### src/rtl/alu_seq_pkg.sv
`default_nettype none
// +----------------------------------------------------------------------+
// | alu_seq_pkg : opcodes, operand width and FSM encoding for alu_sequencer|
// | Revision    : 1.0                                                     |
// +----------------------------------------------------------------------+
package alu_seq_pkg;

    localparam int OPND_W   = 4;
    localparam int OP_W     = 3;
    localparam int SETTLE_W = 4;

    localparam logic [OP_W-1:0] OP_ADD = 3'b000;
    localparam logic [OP_W-1:0] OP_SUB = 3'b001;

    typedef enum logic [1:0] {
        ST_IDLE   = 2'd0,
        ST_SETTLE = 2'd1,
        ST_HOLD   = 2'd2
    } seq_state_t;

endpackage
`default_nettype wire

### src/rtl/alu_settle_cnt.sv
`default_nettype none
// +----------------------------------------------------------------------+
// | alu_settle_cnt : loadable down-counter with zero flag (settle timer)   |
// | Revision       : 1.0                                                   |
// +----------------------------------------------------------------------+
module alu_settle_cnt
    import alu_seq_pkg::*;
#(
    parameter int WIDTH = SETTLE_W
) (
    input  logic             clk,
    input  logic             rst,
    input  logic             load,
    input  logic             dec,
    input  logic [WIDTH-1:0] loadValue,
    output logic             zero
);

    logic [WIDTH-1:0] r_count;

    // Saturates at zero so a stray decrement can never wrap the timer.
    always_ff @(posedge clk) begin
        if (rst) begin
            r_count <= '0;
        end else if (load) begin
            r_count <= loadValue;
        end else if (dec && (r_count != '0)) begin
            r_count <= r_count - 1'b1;
        end
    end

    assign zero = (r_count == '0);

endmodule
`default_nettype wire

### src/rtl/alu_sequencer.sv
`default_nettype none
// +----------------------------------------------------------------------+
// | alu_sequencer : drives an external ALU, waits for settle, captures    |
// |                 result. Optional macro ALU_SEQ_CHAIN_EN adds chaining.|
// | Revision      : 1.0                                                   |
// +----------------------------------------------------------------------+
module alu_sequencer
    import alu_seq_pkg::*;
#(
    parameter int SETTLE_CYCLES = 2,
    parameter int CNT_W         = 8
) (
    input  logic              clk,
    input  logic              rst,
    input  logic              cmd_valid,
    output logic              cmd_ready,
    input  logic [OPND_W-1:0] cmd_a,
    input  logic [OPND_W-1:0] cmd_b,
    input  logic              cmd_cin,
    input  logic [OP_W-1:0]   cmd_op,
`ifdef ALU_SEQ_CHAIN_EN
    input  logic              cmd_chain,
`endif
    output logic [OPND_W-1:0] A,
    output logic [OPND_W-1:0] B,
    output logic              CarryIN,
    output logic [OP_W-1:0]   opCodeA,
    input  logic [OPND_W-1:0] Y,
    input  logic              CarryOUT,
    input  logic              overflow,
    output logic              rsp_valid,
    input  logic              rsp_ready,
    output logic [OPND_W-1:0] rsp_y,
    output logic              rsp_cout,
    output logic              rsp_ovf,
    output logic [OP_W-1:0]   rsp_op,
    output logic [CNT_W-1:0]  op_count,
    output logic              ovf_seen
);

    localparam logic [SETTLE_W-1:0] c_SETTLE_LOAD = SETTLE_W'(SETTLE_CYCLES - 1);

    seq_state_t        r_state;
    seq_state_t        w_nextState;
    logic              w_accept;
    logic              w_capture;
    logic              w_handoff;
    logic              w_cntLoad;
    logic              w_cntDec;
    logic              w_cntZero;
    logic [OPND_W-1:0] w_nextA;
    logic              w_nextCin;

    assign cmd_ready = (r_state == ST_IDLE) && !rst;
    assign rsp_valid = (r_state == ST_HOLD);

    alu_settle_cnt #(
        .WIDTH(SETTLE_W)
    ) u_settleCnt (
        .clk      (clk),
        .rst      (rst),
        .load     (w_cntLoad),
        .dec      (w_cntDec),
        .loadValue(c_SETTLE_LOAD),
        .zero     (w_cntZero)
    );

    always_comb begin
        w_nextState = r_state;
        w_accept    = 1'b0;
        w_capture   = 1'b0;
        w_handoff   = 1'b0;
        w_cntLoad   = 1'b0;
        w_cntDec    = 1'b0;
        case (r_state)
            ST_IDLE: begin
                if (cmd_valid) begin
                    w_accept    = 1'b1;
                    w_cntLoad   = 1'b1;
                    w_nextState = ST_SETTLE;
                end
            end
            ST_SETTLE: begin
                if (w_cntZero) begin
                    w_capture   = 1'b1;
                    w_nextState = ST_HOLD;
                end else begin
                    w_cntDec = 1'b1;
                end
            end
            ST_HOLD: begin
                if (rsp_ready) begin
                    w_handoff   = 1'b1;
                    w_nextState = ST_IDLE;
                end
            end
            default: w_nextState = ST_IDLE;
        endcase
    end

    // Chained commands ripple the previous nibble's result and carry into A.
    always_comb begin
        w_nextA   = cmd_a;
        w_nextCin = cmd_cin;
`ifdef ALU_SEQ_CHAIN_EN
        if (cmd_chain) begin
            w_nextA   = rsp_y;
            w_nextCin = rsp_cout;
        end
`endif
    end

    always_ff @(posedge clk) begin
        if (rst) begin
            r_state  <= ST_IDLE;
            A        <= '0;
            B        <= '0;
            CarryIN  <= 1'b0;
            opCodeA  <= '0;
            rsp_y    <= '0;
            rsp_cout <= 1'b0;
            rsp_ovf  <= 1'b0;
            rsp_op   <= '0;
            op_count <= '0;
            ovf_seen <= 1'b0;
        end else begin
            r_state <= w_nextState;
            if (w_accept) begin
                A       <= w_nextA;
                B       <= cmd_b;
                CarryIN <= w_nextCin;
                opCodeA <= cmd_op;
            end
            if (w_capture) begin
                rsp_y    <= Y;
                rsp_cout <= CarryOUT;
                rsp_ovf  <= overflow;
                rsp_op   <= opCodeA;
                if (overflow) begin
                    ovf_seen <= 1'b1;
                end
            end
            if (w_handoff) begin
                op_count <= op_count + CNT_W'(1);
            end
        end
    end

endmodule
`default_nettype wire

### config.mk
export PLATFORM = asap7
export DESIGN_NAME = alu_sequencer
export DESIGN_NICKNAME = d
export VERILOG_FILES = /design/src/rtl/alu_seq_pkg.sv /design/src/rtl/alu_settle_cnt.sv /design/src/rtl/alu_sequencer.sv
export SDC_FILE = /design/constraint.sdc
export NUM_CORES = 1
export LEC_CHECK = 0
export BUFFER_PORTS_ARGS = -buffer_cell BUFx4_ASAP7_75t_R
export CAP_MARGIN = 20
export CORE_ASPECT_RATIO = 0.5
export CORE_MARGIN = 0.5
export CORE_UTILIZATION = 41
export CORNER = TC
export CTS_CLUSTER_DIAMETER = 40
export DETAILED_ROUTE_END_ITERATION = 7
export GPL_TIMING_DRIVEN = 0
export HOLD_SLACK_MARGIN = 3.0
export PLACE_DENSITY = 0.71
export SYNTH_ARGS = -nofsm -noshare
export SYNTH_HDL_FRONTEND = slang
export SYNTH_SLANG_ARGS = --single-unit
### constraint.sdc
# times in ps, capacitances in fF
create_clock -name clk -period 540 [get_ports clk]
set_clock_uncertainty 10 [all_clocks]
set_input_delay 27 -clock clk [delete_from_list [all_inputs] [get_ports clk]]
set_output_delay 27 -clock clk [all_outputs]
set_load 1 [all_outputs]
=== After elaboration in Yosys (flattened, before gate mapping) ===
Index checks and enable logic that the tools add are counted.

* Add/subtract/negate cells: 2
* Equality and inequality tests: 5
* Multiplexer cells: 14
* Reduce and logical (&&, ||, !) cells: 10

{| class="wikitable"
|+ Operators with widths
! cell !! number
|-
| 2-to-1 mux 1 bit || 10
|-
| adder 8 x 1 -> 8 bit (second input constant) || 1
|-
| 2-to-1 mux 2 bit || 3
|-
| case mux 2 bit (3 select lines) || 1
|-
| logical NOT 4 bit || 1
|-
| inequality test 2 x 1 -> 1 bit (second input constant) || 2
|-
| nonzero test 4 bit || 1
|-
| subtractor 4 x 1 -> 4 bit (second input constant) || 1
|-
| AND reduction 3 bit || 1
|-
| == test 2 x 1 -> 1 bit (second input constant) || 1
|-
| == test 2 bit (second input constant) || 1
|-
| logical AND 1 bit || 2
|-
| logical NOT 2 bit || 1
|-
| inequality test 2 bit (second input constant) || 1
|-
| AND reduction 2 bit || 1
|-
| nonzero test 2 bit || 1
|-
| OR reduction 2 bit || 1
|-
| logical NOT 1 bit || 1
|}

* Flip-flop bits (word level): 36
* Input port bits: 22
* Output and inout port bits: 32
* Word-level logic and storage cells: 44

=== Logic depth before layout (Yosys ltp) ===
Gate-level depths: netlist (run 1).

* Depth after elaboration: 6
* Mapped depth: 7
* Mapped depth without buffers: 4

=== By module ===
Synthesis (run 1) repeated with hierarchy kept, for this count alone.

* Cell total of the unflattened synthesis: 185
* Area total of the unflattened synthesis: 23.372 um^2

{| class="wikitable"
|+ By module, submodules not included
! module !! instances !! cells an instance !! area an instance (um^2) !! sequential area each (um^2)
|-
| alu_sequencer || 1 || 159 || 19.975 || 9.331
|-
| alu_settle_cnt || 1 || 26 || 3.397 || 1.166
|}

=== Worst setup path after synthesis (run 1) ===
No wires, ideal clock.

* Kind: register to register
* From: register u_settleCnt.r_count[1]
* To: register ovf_seen
* Library setup time: 21.0 ps
* Arrival time: 197.5 ps
* Required time: 509.0 ps
* Slack: 311.5 ps
* Cell stages (with the launch flop): 7
* Buffers on the path: 2
* Period minus slack after synthesis: 228.5 ps
* Cell sequence: DFFHQNx1 -> AND4x1 -> AND3x1 -> BUFx6f -> BUFx6f -> NAND2x1 -> AOI21x1

* Longest elaborated chain between the ends: 4

{| class="wikitable"
|+ Ends and longest elaborated chain
! what !! RTL line !! source
|-
| from (decl) || alu_settle_cnt.sv:19 || <nowiki>logic [WIDTH-1:0] r_count;</nowiki>
|-
| from (signal assigned) || alu_settle_cnt.sv:26 || <nowiki>r_count <= loadValue;</nowiki>
|-
| from (signal assigned) || alu_settle_cnt.sv:28 || <nowiki>r_count <= r_count - 1'b1;</nowiki>
|-
| logical NOT 4 bit || alu_settle_cnt.sv:32 || <nowiki>assign zero = (r_count == '0);</nowiki>
|-
| 2-to-1 mux 1 bit || alu_sequencer.sv:84 || <nowiki>if (w_cntZero) begin</nowiki>
|-
| 2-to-1 mux 1 bit || alu_sequencer.sv:75 || <nowiki>case (r_state)</nowiki>
|-
| AND reduction 2 bit (no line) || - ||
|-
| to (signal assigned) || alu_sequencer.sv:125 || <nowiki>ovf_seen <= 1'b0;</nowiki>
|-
| to (signal assigned) || alu_sequencer.sv:140 || <nowiki>ovf_seen <= 1'b1;</nowiki>
|-
| to (decl) || alu_sequencer.sv:38 || <nowiki>output logic ovf_seen</nowiki>
|}

Every way passes these cells.
A chain may end at the register's enable or synchronous reset.

=== Final worst setup path (run 1) ===
Ends and elaborated chain as after synthesis.

==> out/metrics.csv, run 1 <==
metric,value,unit
viasPerCell,5.98,
cts_buffers,5,
die-height,6.31,um
die-area,73.4,um2
io_pins,54,
synth_cell_types,26,
setup_viol,0,
via_count,1698,
synth-seq-area-share,45.3,%
status,"finished, final reports clean",
clk_pin_slew,34,ps
ant_nets,0,
synth.area.top_cells,"DFFHQNx1, OA211x2, INVx1",
fmax,3.87,GHz
place_congestion,0.537,
p_leak,31.5,nW
ir_worst_vdd,2720,uV
dr.pass1.iters,3,
period_minus_slack,259,ps
cp-end-kind,flip-flop,
cts_setup_buffers,0,
post-route-util,56.6,%
wire_per_inst,1.42,um
coreArea,54.3,um2
synth_top_area_cell,DFFHQNx1,
syn_inst,182,
startpoint_type,flip-flop,
critPathRequiredTime,572,ps
syn-num-nets,204,
drv_cap,0,
syn_area,23.2,um2
power.density,5920,nW/um2
maxSlewViolCount,0,
clock-root-buffer,BUFx2,
drive_gt1_share,53.7,%
antenna_cells,0,
die_width,11.6,um
cts_buffer_depth,2,
synth-seq-cells,36,
fin_crit_sh,47.9,%
routed-wl-m4,34,um
hold_viol_final,0,
cts.repair.resized,0,
drt_iter0_drc,39,
cts.htree.levels,2,
grt.total_usage,7.27,%
cts_hold_buffers,4,
overflow,0,
grt_max_degree,12,
area_delta_synth_final,32.8,%
p_total,182,uW
arrival,291,ps
crit_path_start,u_settleCnt.r_count[1],
rsz0062_at_grt,no,
tns,0,ps
hpwl,308,um
port_buffers,52,
synth_top_cell_area_share,45.3,%
grt_pass1_vias,1731,
mostFrequentLayoutCell,BUFx4,
cts_tree,built,
layout_common_cells,"BUFx4, DFFHQNx1, INVx1",
crit_fanout,10,
nets,267,
r2r-start,u_settleCnt.r_count[1],
syn_area_per_cell,0.127,um2
path_class,reg2reg,
yosysWarnings,1,
wirelength,402,um
cts.sinks,36,
hp-start,rst,
grt_pass1_wl,699,um
drc,0,
relSlewSlack,82.6,%
clk_latency,52,ps
m2Wirelength,174,um
worst_pin_slew,55.6,ps
hp-class,in2reg,
start_util,42.6,%
dr_wl_m3,172,um
rows,19,
==> sequential cells by signal (all words and copies together) (netlist names) <==
register	flops
A	4
B	4
CarryIN	1
opCodeA	3
op_count	8
ovf_seen	1
r_state	2
rsp_cout	1
rsp_op	3
rsp_ovf	1
rsp_y	4
u_settleCnt.r_count	4
==> layout make-up <==
class | instances | area (um2)
flip-flops and latches | 36 | 10.5
plain buffers | 10 | 0.948
inverters | 37 | 1.65
fillers | 305 | 23.5
multi-input cells | 99 | 10.1
well taps | 38 | 1.11
clock buffers | 8 | 0.889
repair buffers | 56 | 5.60
==> metrics by stage <==
step / worst slack (ps) / instances / hold WS [ps] / cell area, um2
after floorplan: 311 / 182 / 30.5 / 23.2
after global placement: 303 / 272 / 41.6 / 29.6
after detailed placement: 300 / 272 / 42.1 / 29.6
after CTS: 282 / 284 / 5.97 / 30.7
after global routing: 271 / 284 / 4.03 / 30.7
final: 281 / 284 / 5.58 / 30.7
==> power by group <==
group / switching (mW) / internal (mW)
combinational: 0.0160 / 0.0234
sequential: 0.00257 / 0.0861
clock: 0.0258 / 0.0282
==> final timing paths <==
path | to | slack (ps) | cells past startpoint
hold / removal | u_settleCnt.r_count[3] | 6 | 4
setup reg to reg | ovf_seen | 281 | 7
hold reg to reg | u_settleCnt.r_count[3] | 48 | 1
setup / recovery | ovf_seen | 281 | 7
==> layer usage <==
metal / GRT usage, % / vias to the layer above / share of wire (%)
M1: - / 710 / -
M2: 16.7 / 848 / 43
M3: 12.9 / 100 / 43
M4: 3.17 / 40 / 8.5
M5: 3.13 / 0 / 5.2
M6: 0 / 0 / 0
M7: 0 / - / 0
==> kinds of logic (layout without fill, tap and decap cells) <==
kind of cell / after synthesis / count (layout) / share of synthesized area, %
flip-flops: 36 / 36 / 45.3
AO/OA/AOI/OAI: 35 / 35 / 16.9
XOR/XNOR: 3 / 3 / 2.08
buffers and inverters: 47 / 111 / 11.2
AND/OR/NAND/NOR: 61 / 61 / 24.4
==> synth_stat cells <==
master     n
NAND3x1    1
AND5x1     2
OA211x2   15
OR5x1      2
AO21x1     4
XNOR2x2    3
INVx1     35
AO31x2     1
OR2x2     14
AOI21x1    4
BUFx6f     2
BUFx4f     1
OA21x2    10
OR3x1      6
NOR3x1     1
NAND2x1    5
DFFHQNx1  36
BUFx2      5
NOR2x1     7
INVx2      2
AO21x2     1
AND3x1     9
AND4x1     2
BUFx3      2
AND2x2    10
AND3x2     2
==> critical path, cell delays in order (launching register included) <==
cell and delay, ps:
DFFHQNx1 70, AND4x1 42, AND3x1 30, BUFx6f 23, BUFx6f 24, NAND2x1 15
AOI21x1 14, BUFx2 19
(Power assumes the default switching activity.)
==> inputs of run 2 (changes only) <==
--- a/config.mk
+++ b/config.mk
@@ -15,7 +15,7 @@
 export DETAILED_ROUTE_END_ITERATION = 7
 export GPL_TIMING_DRIVEN = 0
 export HOLD_SLACK_MARGIN = 3.0
-export PLACE_DENSITY = 0.71
+export PLACE_DENSITY = 0.73
 export SYNTH_ARGS = -nofsm -noshare
 export SYNTH_HDL_FRONTEND = slang
 export SYNTH_SLANG_ARGS = --single-unit
==> constraint.sdc (replaced) <==
# times in ps, capacitances in fF
create_clock -name clk -period 220 [get_ports clk]
set_clock_uncertainty 10 [all_clocks]
set_input_delay 11 -clock clk [delete_from_list [all_inputs] [get_ports clk]]
set_output_delay 11 -clock clk [all_outputs]
set_load 1 [all_outputs]
==> run 2 against run 1 <==
Net effect:
- the run now ends with negative setup slack unresolved
- critical endpoint is now op_count[7]
- worst setup slack lost 290 ps
- total power grew 140%
- cell count grew 6.0%
- critical path depth shrank 3
- largest cell class is now multi-input combinational cells
==> out/metrics.csv, run 2 (same netlist as run 1, synthesis figures left out) <==
metric,value,unit,change
status,finished with violations,,
failed_checks,negative setup slack,,
r2r-start,op_count[0],,
fin_crit_sh,103,%,+55 points
overflow,0,,unchanged
grt.total_usage,7.43,%,+0.17 points
post-route-util,60.7,%,+4.0 points
grt_max_degree,11,,-1
worst_pin_slew,41.5,ps,-14.1 ps
die_width,11.6,um,unchanged
drt_iter0_drc,24,,-38%
rows,19,,unchanged
drc,0,,unchanged
via_count,1809,,+6.5%
arrival,265,ps,-25 ps
cts_buffer_depth,2,,unchanged
r2r_cells,4,,-3
dr.pass1.iters,3,,unchanged
antenna_cells,0,,unchanged
multi_input_area,10.6,um2,+5.1%
critPathRequiredTime,259,ps,-313 ps
ant_nets,0,,unchanged
startpoint_type,flip-flop,,
crit_fanout,4,,-6
clk_pin_slew,33,ps,-2 ps
mostFrequentLayoutCell,BUFx4,,
grt_use_m3,13.6,%,+0.65 points
cts_tree,built,,
drive_gt1_share,59.3,%,+5.7 points
setup_viol,12,,+12
path_class,reg2reg,,
grt_pass1_wl,719,um,+2.9%
design_area,32.9,um2,+7.1%
place_inst,272,,unchanged
worst_slack,-6.03,ps,-287 ps
n_fill_cell,276,,-9.5%
m2_usage,17.3,%,+0.54 points
p_leak,35.0,nW,+11%
maxSlewViolCount,0,,unchanged
clock-root-buffer,BUFx2,,
hp-class,in2reg,,
grt_pass1_vias,1781,,+2.9%
clk_latency,51,ps,about the same
wire_per_inst,1.39,um,-1.7%
coreArea,54.3,um2,unchanged
hp-start,cmd_a[3],,
area_delta_synth_final,42.3,%,
die-height,6.31,um,unchanged
hpwl,308,um,about the same
start_util,42.6,%,unchanged
rsz0062_at_grt,yes,,
crit_path_start,op_count[0],,
power.density,13100,nW/um2,+120%
ir_worst_vdd,6000,uV,+120%
layout_common_cells,"BUFx4, DFFHQNx1, INVx1",,
relSlewSlack,87.0,%,+4.4 points
place_congestion,0.534,,-0.54%
cts.htree.levels,2,,unchanged
fin_cells,301,,+6.0%
hold_depth,3,,-1
nets,284,,+6.4%
drv_cap,0,,unchanged
p_total,433,uW,+140%
hold_viol_final,0,,unchanged
cts.sinks,36,,unchanged
grt-busiest-layer,M2,,
die-area,73.4,um2,unchanged
top_register,op_count,,
place_area,29.9,um2,+1.2%
io_pins,54,,unchanged
pre_cts_ws,-17.0,ps,-317 ps
largest_reg_flops,8,,unchanged
seq_area,10.5,um2,unchanged
grtUsagem4,3.00,%,-0.16 points
fmax,4.42,GHz,+14%
port_buffers,52,,unchanged
wirelength,419,um,+4.2%
viasPerCell,6.01,,+0.52%
period_minus_slack,226,ps,-32.5 ps
cp-end-kind,flip-flop,,
cts_buffers,5,,unchanged
run 2: final timing paths:
kind / to / slack (ps)
setup / recovery: op_count[7] / -6
hold reg to reg: ovf_seen / 43
hold / removal: A[3] / 9
setup reg to reg: op_count[7] / -6
run 2: worst max-delay path: stages (launching register included):
cell and delay (ps):
DFFHQNx1 69, OR3x1 34, OR5x1 50, OR3x1 37, AO21x2 25
run 2: repair_timing:
item                                    in CTS  in global routing
endpoints found under the setup margin      27                 30
resized for setup                            3                 13
pin swaps                                    2                  6
gates cloned                                 1                  1
hold buffers                                11                  0
setup buffers                                8                  0
endpoints found under the hold margin       11                  0
run 2: power breakdown:
| part | leakage [nW] | switching [mW] | internal [mW] |
|---|---|---|---|
| Sequential | 8.02 | 0.00616 | 0.211 |
| Combinational | 26.4 | 0.0447 | 0.0703 |
| Clock | 0.614 | 0.0603 | 0.0403 |
run 2: layout make-up:
cell class	count	area share, %
Clock buffer	8	1.90
Multi-Input combinational cell	99	32.1
Sequential cell	36	31.9
Tap cell	38	3.36
Timing Repair Buffer	73	22.0
Buffer	10	3.72
Inverter	37	5.09
run 2: stage by stage:
step / setup TNS [ps] / hold WS, ps
after global routing: -108 / 4.95
after CTS: -111 / 7.99
after detailed placement: -211 / 25.5
final: -27.5 / 9.02
after floorplan: -17.1 / 7.93
after global placement: -172 / 24.9
run 2: routing by layer:
| layer | wire, um | share of wire, % |
|---|---|---|
| M2 | 177 | 42 |
| M3 | 182 | 43 |
| M4 | 34 | 8.1 |
| M5 | 25 | 6.0 |
| M6 | 0 | 0 |
| M7 | 0 | 0 |
